--- src/rtl/irq_priority_encoder_pkg.sv ---
// Shared constants and helpers for the 8-line interrupt priority encoder.
package irq_priority_encoder_pkg;

  localparam int IRQ_LINES = 8;
  localparam int CODE_W    = 3;

  // Index of the most significant set bit; 0 when the vector is empty.
  function automatic logic [CODE_W-1:0] highest_set_idx(input logic [IRQ_LINES-1:0] vec);
    logic [CODE_W-1:0] idx;
    idx = '0;
    for (int i = 0; i < IRQ_LINES; i++) begin
      if (vec[i]) idx = CODE_W'(i);
    end
    return idx;
  endfunction

endpackage

--- src/rtl/irq_priority_encoder_sync_edge_detect.sv ---
// One request line: multi-flop synchronizer followed by a falling-edge detector.
module irq_priority_encoder_sync_edge_detect
  import irq_priority_encoder_pkg::*;
#(
  parameter int SYNC_STAGES = 2
) (
  input  logic clk,
  input  logic rstn,
  input  logic din_n,
  output logic sync,
  output logic fall
);

  logic [SYNC_STAGES-1:0] sync_q;
  logic [SYNC_STAGES-1:0] sync_d;
  logic                   prev_q;
  logic                   prev_d;

  always_comb begin
    sync_d = {sync_q[SYNC_STAGES-2:0], din_n};
    prev_d = sync_q[SYNC_STAGES-1];
  end

  // History resets inactive so a line held low through reset is not seen as an edge.
  always_ff @(posedge clk or negedge rstn) begin
    if (!rstn) begin
      sync_q <= '1;
      prev_q <= 1'b1;
    end else begin
      sync_q <= sync_d;
      prev_q <= prev_d;
    end
  end

  assign sync = sync_q[SYNC_STAGES-1];
  assign fall = prev_q & ~sync_q[SYNC_STAGES-1];

endmodule

--- src/rtl/irq_priority_encoder.sv ---
// 74F148-style 8-to-3 priority encoder: latches active-low requests as pending
// and presents the highest-priority index through a valid/ready handshake.
module irq_priority_encoder
  import irq_priority_encoder_pkg::*;
#(
  parameter int                   SYNC_STAGES = 2,
  parameter logic [IRQ_LINES-1:0] EDGE_MASK   = 8'hFF
) (
  input  logic                 clk,
  input  logic                 rstn,
  input  logic [IRQ_LINES-1:0] req_n,
  input  logic                 ei_n,
  input  logic                 irq_ready,
  output logic                 irq_valid,
  output logic [CODE_W-1:0]    irq_code,
  output logic                 gs_n,
  output logic [IRQ_LINES-1:0] pending
);

  logic [IRQ_LINES-1:0] sync_lvl;
  logic [IRQ_LINES-1:0] fall;

  generate
    for (genvar gi = 0; gi < IRQ_LINES; gi++) begin : g_line
      irq_priority_encoder_sync_edge_detect #(
        .SYNC_STAGES(SYNC_STAGES)
      ) u_sync (
        .clk  (clk),
        .rstn (rstn),
        .din_n(req_n[gi]),
        .sync (sync_lvl[gi]),
        .fall (fall[gi])
      );
    end
  endgenerate

  logic [IRQ_LINES-1:0] pending_q, pending_d;
  logic                 irq_valid_q, irq_valid_d;
  logic [CODE_W-1:0]    irq_code_q, irq_code_d;
  logic                 gs_n_q, gs_n_d;
  logic                 accept;
  logic                 load;
  logic [IRQ_LINES-1:0] accept_mask;
  logic [IRQ_LINES-1:0] candidate;

  always_comb begin
    accept      = irq_valid_q & irq_ready;
    accept_mask = '0;
    if (accept) accept_mask[irq_code_q] = 1'b1;

    // A new edge wins over a simultaneous accept; level bits just track the line.
    pending_d = (EDGE_MASK & (fall | (pending_q & ~accept_mask)))
              | (~EDGE_MASK & ~sync_lvl);
    gs_n_d    = ~|pending_d;

    candidate   = pending_q & ~(accept_mask & EDGE_MASK);
    load        = ~irq_valid_q | irq_ready;
    irq_valid_d = irq_valid_q;
    irq_code_d  = irq_code_q;
    if (load) begin
      irq_valid_d = ~ei_n & (|candidate);
      if (irq_valid_d) irq_code_d = highest_set_idx(candidate);
    end
  end

  always_ff @(posedge clk or negedge rstn) begin
    if (!rstn) begin
      pending_q   <= '0;
      irq_valid_q <= 1'b0;
      irq_code_q  <= '0;
      gs_n_q      <= 1'b1;
    end else begin
      pending_q   <= pending_d;
      irq_valid_q <= irq_valid_d;
      irq_code_q  <= irq_code_d;
      gs_n_q      <= gs_n_d;
    end
  end

  assign pending   = pending_q;
  assign irq_valid = irq_valid_q;
  assign irq_code  = irq_code_q;
  assign gs_n      = gs_n_q;

endmodule
--- config.mk ---
export PLATFORM = ihp-sg13g2
export DESIGN_NAME = irq_priority_encoder
export DESIGN_NICKNAME = d
export VERILOG_FILES = /design/src/rtl/irq_priority_encoder_pkg.sv /design/src/rtl/irq_priority_encoder_sync_edge_detect.sv /design/src/rtl/irq_priority_encoder.sv
export SDC_FILE = /design/constraint.sdc
export NUM_CORES = 1
export LEC_CHECK = 0
export ABC_CLOCK_PERIOD_IN_PS = 1300
export BUFFER_PORTS_ARGS = -buffer_cell sg13g2_buf_2
export CORE_MARGIN = 17
export CORE_UTILIZATION = 48
export DETAILED_ROUTE_END_ITERATION = 10
export PLACE_DENSITY = 0.8
export SYNTH_ARGS = -nofsm -noshare
export SYNTH_HDL_FRONTEND = slang
export SYNTH_SLANG_ARGS = --single-unit
--- constraint.sdc ---
create_clock -name clk -period 1.3 [get_ports clk]
set_input_delay 0.065 -clock clk [delete_from_list [all_inputs] [get_ports clk]]
set_output_delay 0.065 -clock clk [all_outputs]
set_load 0.02 [all_outputs]
--- ihp-sg13g2_excerpts/config.mk ---
# Some lines of ihp-sg13g2/config.mk
# The design's config.mk overrides what is set with ?=.
export DONT_USE_CELLS += \
sg13g2_lgcp_1 \
sg13g2_sighold \
sg13g2_slgcp_1 \
sg13g2_dfrbp_2
export IO_PLACER_V ?= Metal2
export IO_PLACER_H ?= Metal3
export CORE_MARGIN ?= 17.5
export PLACE_DENSITY ?= 0.65
export MIN_ROUTING_LAYER    ?= Metal2
export MAX_ROUTING_LAYER    ?= Metal5
--- ihp-sg13g2_excerpts/tech.lef ---
# Some lines of ihp-sg13g2/lef/sg13g2_tech.lef
LAYER Metal2
  TYPE ROUTING ;
  DIRECTION VERTICAL ;
  PITCH 0.48 ;
  WIDTH 0.20 ;
END Metal2
LAYER Metal3
  TYPE ROUTING ;
  DIRECTION HORIZONTAL ;
  PITCH 0.42 ;
  WIDTH 0.20 ;
END Metal3
LAYER Metal4
  TYPE ROUTING ;
  DIRECTION VERTICAL ;
  PITCH 0.48 ;
  WIDTH 0.20 ;
END Metal4
LAYER Metal5
  TYPE ROUTING ;
  DIRECTION HORIZONTAL ;
  PITCH 0.42 ;
  WIDTH 0.20 ;
END Metal5
# Some lines of ihp-sg13g2/lef/sg13g2_stdcell.lef
SITE CoreSite
  CLASS CORE ;
  SIZE 0.48 BY 3.78 ;
END CoreSite
--- ihp-sg13g2_excerpts/setRC.tcl ---
# Some lines of ihp-sg13g2/setRC.tcl
# Resistance in kohm and capacitance in pF, per um of wire. Final timing uses extracted values instead.
set_layer_rc -layer Metal2 -resistance 2.53519E-03 -capacitance 1.69121E-04
set_layer_rc -layer Metal3 -resistance 1.54329E-03 -capacitance 1.82832E-04
set_layer_rc -layer Metal4 -resistance 6.31424E-04 -capacitance 1.66454E-04
set_layer_rc -layer Metal5 -resistance 6.84051E-04 -capacitance 8.57431E-05
set_wire_rc -signal -resistance 2.07259E-03 -capacitance 1.73072E-04
set_wire_rc -clock -resistance 2.48603E-03 -capacitance 1.44812E-04
--- ihp-sg13g2_excerpts/cells.lib ---
/* Parts of the Liberty data used for synthesis and timing (excerpt, values as in the source).
   Cells: for some kinds of gate, the type with the most total area after synthesis (run 1). It also
   covers part of the worst setup path after layout (run 1). Some of that path's arcs have their
   delay table, with only the index points near the path's slews and loads. Of an arc's conditions,
   only those that set its delay on the path are kept. Other cells, attributes and tables are
   omitted. */
/* ihp-sg13g2/lib/sg13g2_stdcell_typ_1p20V_25C.lib */
library (sg13g2_stdcell_typ_1p20V_25C) {
  delay_model : table_lookup;
  capacitive_load_unit (1,pf);
  leakage_power_unit : "1pW";
  time_unit : "1ns";
  voltage_unit : "1V";
  nom_temperature : 25;
  nom_voltage : 1.2;
  operating_conditions (sg13g2_stdcell_typ_1p20V_25C) {
    process : 1;
    temperature : 25;
    voltage : 1.2;
  }
  lu_table_template (TIMING_DELAY_7x7ds1) {
    variable_1 : input_net_transition;
    variable_2 : total_output_net_capacitance;
  }
  cell (sg13g2_buf_2) {
    area : 9.072;
    pin (X) {
      direction : "output";
      function : "A";
      max_capacitance : 0.6;
      timing () {
        related_pin : "A";
        timing_sense : positive_unate;
        timing_type : combinational;
        cell_rise (TIMING_DELAY_7x7ds1) {
          index_1 ("0.0186, 0.0966");
          index_2 ("0.001, 0.0468");
          values ( \
            "0.0560683, 0.126202", \
            "0.0935084, 0.164723" \
          );
        }
      }
    }
    pin (A) {
      direction : "input";
      capacitance : 0.00261926;
      rise_capacitance : 0.002663;
      fall_capacitance : 0.00257552;
    }
  }
  cell (sg13g2_dfrbpq_1) {
    area : 48.9888;
    cell_leakage_power : 510.516;
    pin (Q) {
      direction : "output";
      function : "IQ";
      max_capacitance : 0.3;
    }
    pin (CLK) {
      direction : "input";
      capacitance : 0.00276968;
      rise_capacitance : 0.00296935;
      fall_capacitance : 0.00253673;
    }
    pin (D) {
      direction : "input";
      capacitance : 0.00141962;
      rise_capacitance : 0.00140953;
      fall_capacitance : 0.00142972;
    }
    pin (RESET_B) {
      direction : "input";
      capacitance : 0.00508666;
      rise_capacitance : 0.00509659;
      fall_capacitance : 0.00507838;
    }
    ff (IQ,IQN) {
      clear : "RESET_B'";
      clocked_on : "CLK";
      next_state : "D";
    }
  }
  cell (sg13g2_dfrbpq_2) {
    area : 50.8032;
    pin (Q) {
      direction : "output";
      function : "IQ";
      max_capacitance : 0.6;
      timing () {
        related_pin : "CLK";
        timing_sense : non_unate;
        timing_type : rising_edge;
        cell_rise (TIMING_DELAY_7x7ds1) {
          index_1 ("0.0186, 0.0966, 0.174");
          index_2 ("0.001, 0.0468, 0.078");
          values ( \
            "0.167479, 0.239245, 0.282804", \
            "0.205028, 0.276785, 0.320311", \
            "0.230715, 0.302456, 0.345941" \
          );
        }
      }
    }
    pin (CLK) {
      direction : "input";
      capacitance : 0.00277906;
      rise_capacitance : 0.00297907;
      fall_capacitance : 0.00254571;
    }
    pin (D) {
      direction : "input";
      capacitance : 0.00142328;
      rise_capacitance : 0.00141333;
      fall_capacitance : 0.00143324;
    }
    pin (RESET_B) {
      direction : "input";
      capacitance : 0.00513072;
      rise_capacitance : 0.00514108;
      fall_capacitance : 0.00512209;
    }
    ff (IQ,IQN) {
      clear : "RESET_B'";
      clocked_on : "CLK";
      next_state : "D";
    }
  }
  cell (sg13g2_inv_1) {
    area : 5.4432;
    cell_leakage_power : 63.0032;
    pin (Y) {
      direction : "output";
      function : "!(A)";
      max_capacitance : 0.3;
    }
    pin (A) {
      direction : "input";
      capacitance : 0.00286745;
      rise_capacitance : 0.0029192;
      fall_capacitance : 0.00281571;
    }
  }
  cell (sg13g2_mux2_1) {
    area : 18.144;
    pin (X) {
      direction : "output";
      function : "(!S*A0)+(S*A1)";
      max_capacitance : 0.3;
      timing () {
        related_pin : "S";
        timing_sense : negative_unate;
        timing_type : combinational;
        when : "(A0 * !A1)";
        cell_fall (TIMING_DELAY_7x7ds1) {
          index_1 ("0.0186, 0.0966, 0.174");
          index_2 ("0.001, 0.0234");
          values ( \
            "0.138607, 0.204684", \
            "0.171992, 0.237997", \
            "0.193266, 0.259153" \
          );
        }
      }
    }
    pin (A0) {
      direction : "input";
      capacitance : 0.00278055;
      rise_capacitance : 0.00282301;
      fall_capacitance : 0.00273808;
    }
    pin (A1) {
      direction : "input";
      capacitance : 0.00288461;
      rise_capacitance : 0.0029269;
      fall_capacitance : 0.00284232;
    }
    pin (S) {
      direction : "input";
      capacitance : 0.00505031;
      rise_capacitance : 0.00509659;
      fall_capacitance : 0.00500403;
    }
  }
  cell (sg13g2_nand4_1) {
    area : 10.8864;
    pin (Y) {
      direction : "output";
      function : "!(A*B*C*D)";
      max_capacitance : 0.3;
      timing () {
        related_pin : "C";
        timing_sense : negative_unate;
        timing_type : combinational;
        cell_fall (TIMING_DELAY_7x7ds1) {
          index_1 ("0.0966, 0.174, 0.3294, 0.6408");
          index_2 ("0.001, 0.0234, 0.039");
          values ( \
            "0.10484, 0.287102, 0.410026", \
            "0.122763, 0.31317, 0.436788", \
            "0.149237, 0.359991, 0.487556", \
            "0.184844, 0.43981, 0.57861" \
          );
        }
      }
    }
    pin (A) {
      direction : "input";
      capacitance : 0.00287103;
      rise_capacitance : 0.00290247;
      fall_capacitance : 0.00283958;
    }
    pin (B) {
      direction : "input";
      capacitance : 0.00301034;
      rise_capacitance : 0.00310698;
      fall_capacitance : 0.00291369;
    }
    pin (C) {
      direction : "input";
      capacitance : 0.00302907;
      rise_capacitance : 0.00313842;
      fall_capacitance : 0.00291972;
    }
    pin (D) {
      direction : "input";
      capacitance : 0.00299934;
      rise_capacitance : 0.00312127;
      fall_capacitance : 0.00287742;
    }
  }
  cell (sg13g2_o21ai_1) {
    area : 9.072;
    cell_leakage_power : 126.64;
    pin (Y) {
      direction : "output";
      function : "!((A1+A2)*B1)";
      max_capacitance : 0.3;
      timing () {
        related_pin : "A2";
        timing_sense : negative_unate;
        timing_type : combinational;
        cell_rise (TIMING_DELAY_7x7ds1) {
          index_1 ("0.0966, 0.174, 0.3294, 0.6408");
          index_2 ("0.001, 0.0234");
          values ( \
            "0.0878974, 0.251992", \
            "0.108542, 0.286795", \
            "0.138326, 0.351492", \
            "0.182284, 0.454787" \
          );
        }
      }
    }
    pin (A1) {
      direction : "input";
      capacitance : 0.00337155;
      rise_capacitance : 0.00346418;
      fall_capacitance : 0.00327892;
    }
    pin (A2) {
      direction : "input";
      capacitance : 0.0033406;
      rise_capacitance : 0.00352754;
      fall_capacitance : 0.00315366;
    }
    pin (B1) {
      direction : "input";
      capacitance : 0.00320963;
      rise_capacitance : 0.00329962;
      fall_capacitance : 0.00311964;
    }
  }
}
Use of the excerpt's cells after synthesis (run 1)
instances and area
  library cell      number  total area (um2)
  dfrbpq_1          37      1812.6
  o21ai_1           21      190.5
  inv_1             20      108.9
  mux2_1            3       54.4
  nand4_1           3       32.7
  other types (12)  21      199.6
  all cells         105     2398.6

Worst setup path after layout (run 1), arc by arc
Loads are pin plus wire capacitance. Wire resistance can move a delay away from a plain table lookup.

start of the path
  path type = flip-flop to flip-flop
  clock arrival at the launching flip-flop = 0.2151 ns

arcs
  library cell  timing arc  transitions   input wire delay (ns)  input slew (ns)  fanout  output load (pF)  cell delay (ns)
  dfrbpq_2      CLK -> Q    rise -> rise  0.0000                 0.0385           6       0.0223            0.2103
  nand3_1       A -> Y      rise -> fall  0.0002                 0.0571           4       0.0189            0.1697
  o21ai_1       A2 -> Y     fall -> rise  0.0001                 0.1758           2       0.0144            0.2155
  nand4_1       C -> Y      rise -> fall  0.0002                 0.1859           2       0.0122            0.2209
  o21ai_1       A2 -> Y     fall -> rise  0.0002                 0.1768           1       0.0037            0.1304
  buf_2         A -> X      rise -> rise  0.0000                 0.0956           3       0.0186            0.1202
  mux2_1        S -> X      rise -> fall  0.0002                 0.0499           1       0.0031            0.1583

at the end point
  data arrival time = 1.4412 ns
  required time = 1.4004 ns
  path slack = -0.0409 ns

==> results of run 1 <==
==> per-stage QoR <==
step                       util  instance area, um^2  TNS (ns)  hold slack [ns]  cells
after floorplan               -                 2400         0            0.116    105
after global placement    0.570                 2720         0            0.173    142
after detailed placement  0.570                 2720         0            0.174    142
after CTS                 0.636                 3030         0          0.00899    167
after global routing      0.650                 3100    -0.277           0.0655    175
final                     0.650                 3100    -0.114           0.0797    175
==> routing by layer <==
layer	vias up	wire length, um	GRT usage	share of wire
Metal4	2	183	0.00809	0.048
Metal5	-	3	0	0.00078
Metal3	32	1640	0.0812	0.43
Metal1	510	-	-	-
Metal2	416	2000	0.128	0.52
==> where the power goes <==
group / total, mW / switching [mW] / internal, mW
combinational: 0.344 / 0.197 / 0.147
clock: 0.540 / 0.245 / 0.294
sequential: 1.65 / 0.0450 / 1.60
==> cells in the mapped netlist <==
master | instances | area (um^2)
a21oi_1 | 2 | 18.1
nand4_1 | 3 | 32.7
a221oi_1 | 1 | 14.5
nand2b_1 | 3 | 27.2
nor2b_1 | 2 | 18.1
nand3b_1 | 1 | 12.7
nor2_1 | 2 | 14.5
mux2_1 | 3 | 54.4
o21ai_1 | 21 | 191
or2_1 | 2 | 18.1
nand3_1 | 1 | 9.07
dfrbpq_1 | 37 | 1810
nor4_1 | 2 | 21.8
inv_1 | 20 | 109
nand2_1 | 2 | 14.5
and3_1 | 1 | 12.7
and2_1 | 2 | 18.1
==> state kept, by name, indices dropped and copies added (netlist names) <==
| signal | count |
|---|---|
| g_line.u_sync.prev_q | 8 |
| g_line.u_sync.sync_q | 16 |
| gs_n | 1 |
| irq_code | 3 |
| irq_valid | 1 |
| pending | 8 |
==> final cells by class <==
cell class	count	area, um^2	share of cell area
Timing Repair Buffer	54	521	0.168
Inverter	20	109	0.0351
Clock buffer	13	160	0.0515
Multi-Input combinational cell	48	477	0.154
Clock inverter	3	16.3	0.00527
Sequential cell	37	1820	0.586
==> cells by family (layout without fill, tap and decap cells) <==
family / count (synthesis) / in the layout / share of synthesized area
compound gates: 24 / 24 / 0.0930
buf+inv: 20 / 90 / 0.0454
flops: 37 / 37 / 0.756
mux: 3 / 3 / 0.0227
simple gates: 21 / 21 / 0.0832
==> timing repair <==
action | 4_1_cts | 5_1_grt
cloned | 0 | 0
endpoints found under the hold margin | 8 | 1
hold buffers | 8 | 1
setup buffers | 1 | 7
endpoints found under the setup margin | 1 | 4
pin swaps | 1 | 9
==> final timing paths <==
check                      depth (start not counted)  slack (ns)                                   end
max in group asynchronous                          3        0.79               irq_code[1]$_DFFE_PN0P_
min reg2reg                                        0        0.19  g_line[2].u_sync.sync_q[1]$_DFF_PN1_
max reg2reg                                        6       -0.04               irq_code[2]$_DFFE_PN0P_
min                                                1        0.08  g_line[1].u_sync.sync_q[0]$_DFF_PN1_
max                                                6       -0.04               irq_code[2]$_DFFE_PN0P_
min in group clk                                   3        0.11                 irq_valid$_DFFE_PN0P_
==> impl_metrics.env, run 1 <==
export IMPL_status="finished, violations left"
export IMPL_violations="negative setup slack"
export IMPL_grt_max_degree=9
export IMPL_critPathKind="reg2reg"
export IMPL_cts_root_buffer="buf_4"
export IMPL_slowest_stage="o21ai_1"
export IMPL_core_um2=4770
export IMPL_start_util=0.503
export IMPL_critPathMaxStageDelay_ns=0.22
export IMPL_drt_wl_total_mm=3.83
export IMPL_hold_viol=0
export IMPL_globalplace_congestion=0.515
export IMPL_setup_viol=3
export IMPL_cts_buffers=9
export IMPL_cts_buffer_depth=2
export IMPL_synth_seq_area_share=0.756
export IMPL_areaGrowthSynthToFinish_pct=29.3
export IMPL_yosysWarningCount=1
export IMPL_synth_nets=117
export IMPL_clock_latency_ns=0.22
export IMPL_grt_pass1_vias=986
export IMPL_arrival_ns=1.44
export IMPL_pin_count=25
export IMPL_tightestPinTransition_ns=0.222
export IMPL_critPathMaxFanout=6
export IMPL_port_buffer_count=24
export IMPL_num_antenna_cells=0
export IMPL_cp_startpoint="irq_valid$_DFFE_PN0P_"
export IMPL_end_kind="register"
export IMPL_power_density_nw_per_um2=817
export IMPL_path_cells="nand3_1, o21ai_1, nand4_1, o21ai_1, buf_2, mux2_1"
export IMPL_drc=0
export IMPL_yosysUniqueCellTypes=17
export IMPL_totalPowerFinal_mw=2.53
export IMPL_grt_antenna_before_repair=0
export IMPL_tritoncts="done"
export IMPL_cpMostUsedCell="o21ai_1"
export IMPL_cp_start_kind="register"
export IMPL_die_area_um2=11000
export IMPL_rsz0062_at_grt="true"
export IMPL_ys_ff_latch=37
export IMPL_drive_gt1_frac=0.217
export IMPL_period_minus_slack_ns=1.34
export IMPL_leakage_nw=126
export IMPL_grt_overflow_total=0
export IMPL_num_vias=960
export IMPL_max_slew_margin=0.911
export IMPL_max_freq_mhz=746
export IMPL_grt_pass1_wl_mm=6.05
export IMPL_maxCapViolCount=0
export IMPL_crit_buf_inv=1
export IMPL_synthesis_area_um2=2400
export IMPL_die_h_um=105
export IMPL_dr_first_iter_drc_count=64
export IMPL_worstReg2RegStart="irq_valid$_DFFE_PN0P_"
export IMPL_layout_commonest_cell="dfrbpq_1"
export IMPL_cts_htree_levels=3
export IMPL_dpl_worst_slack_ns=0.00644
export IMPL_tap_cell_count=0
export IMPL_hp_class="in2async"
export IMPL_cts_sinks=37
export IMPL_path_clk_slew_ns=0.04
export IMPL_track_usage=0.0525
export IMPL_nFillCells=227
export IMPL_required_ns=1.40
export IMPL_postCtsResizedCells=0
export IMPL_syn_area_per_cell_um2=22.8
export IMPL_finalClockSkew_ns=0.00351
export IMPL_dr_pass1_iters=4
export IMPL_setup_ws_ns=-0.0409
export IMPL_via_per_inst=5.49
export IMPL_wl_per_cell_um=21.9
export IMPL_report_final_slew_viol_count=0
export IMPL_fanout_violations=0
export IMPL_syn_inst=105
export IMPL_path_delay_family="simple AND/OR/NAND/NOR gates"
export IMPL_final_nets=182
export IMPL_ant_nets=0
export IMPL_rows=18
export IMPL_dp_hpwl_mm=2.64
export IMPL_die_width_um=105
export IMPL_layout_common_cells="dfrbpq_1 (34), buf_2 (26), inv_1 (23), buf_1 (23), o21ai_1 (21)"
export IMPL_max_vdd_ir_drop_mv=5.35
export IMPL_fin_crit_sh=1.03
Note: power is estimated with default switching activity, not from simulation.
==> run 2, diff against run 1 <==
ABC_CLOCK_PERIOD_IN_PS = 1100   (was 1300)
clock period = 1.1 ns   (was 1.3 ns; I/O delays follow)
==> run 2 against run 1 <==
Effect of this change: the run still ends with negative setup slack unresolved; routed wire length increased by 5.9%; largest power group unchanged; clock-buffer cell count decreased by 4; design area up 4.1%; largest cell class unchanged; highest routed layer is now Metal4; maximum frequency grew 6.4%.
==> impl_metrics.env, run 2 (synthesis gave the netlist of run 1 again) <==
export IMPL_status="finished, violations left"
export IMPL_violations="negative setup slack"
export IMPL_rows=18
export IMPL_top_register="g_line.u_sync.sync_q"
export IMPL_cts_sinks=37
export IMPL_drt_wl_total_mm=4.05
export IMPL_final_cells=188
export IMPL_dp_hpwl_mm=2.80
export IMPL_end_kind="register"
export IMPL_multi_input_area_um2=503
export IMPL_critPathKind="reg2reg"
export IMPL_max_vdd_ir_drop_mv=8.30
export IMPL_wl_per_cell_um=21.6
export IMPL_grt_max_degree=9
export IMPL_busiest_layer="Metal2"
export IMPL_finalClockSkew_ns=0.00273
export IMPL_clock_latency_ns=0.22
export IMPL_globalplace_congestion=0.526
export IMPL_path_delay_family="simple AND/OR/NAND/NOR gates"
export IMPL_cp_startpoint="irq_valid$_DFFE_PN0P_"
export IMPL_totalPowerFinal_mw=3.02
export IMPL_fanout_violations=0
export IMPL_max_slew_margin=0.910
export IMPL_swShare=0.197
export IMPL_die_h_um=105
export IMPL_grt_overflow_total=0
export IMPL_port_buffer_count=24
export IMPL_required_ns=1.20
export IMPL_cts_htree_levels=3
export IMPL_start_util=0.503
export IMPL_dpl_cell_count=152
export IMPL_arrival_ns=1.36
export IMPL_via_per_inst=5.40
export IMPL_fin_area_um2=3230
export IMPL_hold_viol=0
export IMPL_ant_nets=0
export IMPL_maxCapViolCount=0
export IMPL_wl_metal2_mm=2.11
export IMPL_regArea_um2=1820
export IMPL_nFillCells=219
export IMPL_use_metal2=0.149
export IMPL_die_area_um2=11000
export IMPL_path_clk_slew_ns=0.04
export IMPL_grt_pass1_vias=1048
export IMPL_setup_ws_ns=-0.160
export IMPL_report_final_slew_viol_count=0
export IMPL_dpl_cell_area_um2=2790
export IMPL_layout_common_cells="dfrbpq_1 (33), buf_1 (33), buf_2 (29)"
export IMPL_drc=0
export IMPL_cp_start_kind="register"
export IMPL_leakage_nw=120
export IMPL_pin_count=25
export IMPL_intPower_mw=2.42
export IMPL_core_um2=4770
export IMPL_num_antenna_cells=0
export IMPL_drive_gt1_frac=0.239
export IMPL_rsz0062_at_grt="true"
export IMPL_post_route_util=0.677
export IMPL_critPathMaxFanout=4
export IMPL_hp_class="in2async"
export IMPL_use_metal3=0.0832
export IMPL_period_minus_slack_ns=1.26
export IMPL_dr_wl_metal3_mm=1.71
export IMPL_final_nets=199
export IMPL_setup_viol=5
export IMPL_num_vias=1016
export IMPL_die_width_um=105
export IMPL_tap_cell_count=0
export IMPL_critPathMaxStageDelay_ns=0.21
export IMPL_cts_buffer_depth=2
export IMPL_max_freq_mhz=793
export IMPL_areaGrowthSynthToFinish_pct=34.6
export IMPL_p_comb_frac=0.158
export IMPL_power_share_sequential=0.646
export IMPL_grt_use_metal4=0.00225
export IMPL_path_cells="nand4_1, o21ai_1, nand4_1, o21ai_1, buf_2, mux2_1"
export IMPL_dr_first_iter_drc_count=76
export IMPL_dr_pass1_iters=4
export IMPL_cts_root_buffer="buf_4"
export IMPL_switchingPower_mw=0.596
export IMPL_power_density_nw_per_um2=935
export IMPL_worstReg2RegStart="irq_valid$_DFFE_PN0P_"
export IMPL_slowest_stage="dfrbpq_2"
export IMPL_tightestPinTransition_ns=0.226
export IMPL_grt_antenna_before_repair=0
export IMPL_fin_crit_sh=1.15
export IMPL_track_usage=0.0563
export IMPL_crit_buf_inv=1
export IMPL_wl_metal4_um=232
export IMPL_cts_buffers=9
export IMPL_tritoncts="done"
export IMPL_pwr_share_clk=0.196
export IMPL_largest_reg_flops=16
export IMPL_grt_pass1_wl_mm=6.60
[run 2: cell count changes in the layout (fill, tap and decap cells not counted), moves of 2 or more]
cell / previous run / this run
buf_1: 23 / 33
buf_2: 26 / 29
nor4_1: 2 / 0
nor4_2: 0 / 2
[run 2: per-layer routing]
layer / share of wire / vias to the layer above
Metal1: - / 543
Metal2: 0.52 / 428
Metal3: 0.42 / 45
Metal4: 0.057 / 0
Metal5: 0 / -
[run 2: metrics by stage]
step	TNS [ns]	setup WS [ns]	hold WS, ns
finish	-0.632	-0.160	0.0590
floorplan	-0.492	-0.165	0.106
detailed placement	-0.681	-0.202	0.165
global placement	-0.298	-0.0970	0.163
global route	-1.02	-0.245	0.0588
CTS	-0.347	-0.123	0.00434
[run 2: power groups by stage]
stage	combinational (mW)	clock [mW]	sequential (mW)
floorplan	0.137	0	2.01
global placement	0.375	0	1.96
detailed placement	0.390	0	1.97
CTS	0.449	0.612	1.95
global route	0.533	0.668	1.96
finish	0.478	0.590	1.95
[run 2: layout make-up]
type / instances / area share
Sequential cell: 37 / 0.564
Timing Repair Buffer: 71 / 0.201
Multi-Input combinational cell: 48 / 0.156
Clock buffer: 9 / 0.0405
Inverter: 20 / 0.0337
Clock inverter: 3 / 0.00506
[run 2: what timing repair did]
action | 4_1_cts | 5_1_grt
endpoints found under the hold margin | 8 | 1
gates resized for setup | 3 | 3
setup buffers | 11 | 6
hold buffers | 8 | 1
pin swaps | 10 | 9
setup endpoints to repair | 5 | 5
[run 2: worst reg2reg max path, stage by stage, from the launching register on]
cell and delay (ns):
dfrbpq_2 0.21, nand4_1 0.18, o21ai_1 0.19, nand4_1 0.17, o21ai_1 0.12, buf_2 0.12, mux2_1 0.16
[run 2: path summary, 6_finish.rpt]
check / slack (ns) / to / cells after the start
max: -0.16 / irq_code[1]$_DFFE_PN0P_ / 6
min: 0.06 / g_line[5].u_sync.prev_q$_DFF_PN1_ / 1
max reg2reg: -0.16 / irq_code[1]$_DFFE_PN0P_ / 6
min reg2reg: 0.19 / g_line[0].u_sync.sync_q[1]$_DFF_PN1_ / 0
max in group asynchronous: 0.74 / irq_code[1]$_DFFE_PN0P_ / 2
min in group clk: 0.16 / irq_valid$_DFFE_PN0P_ / 4
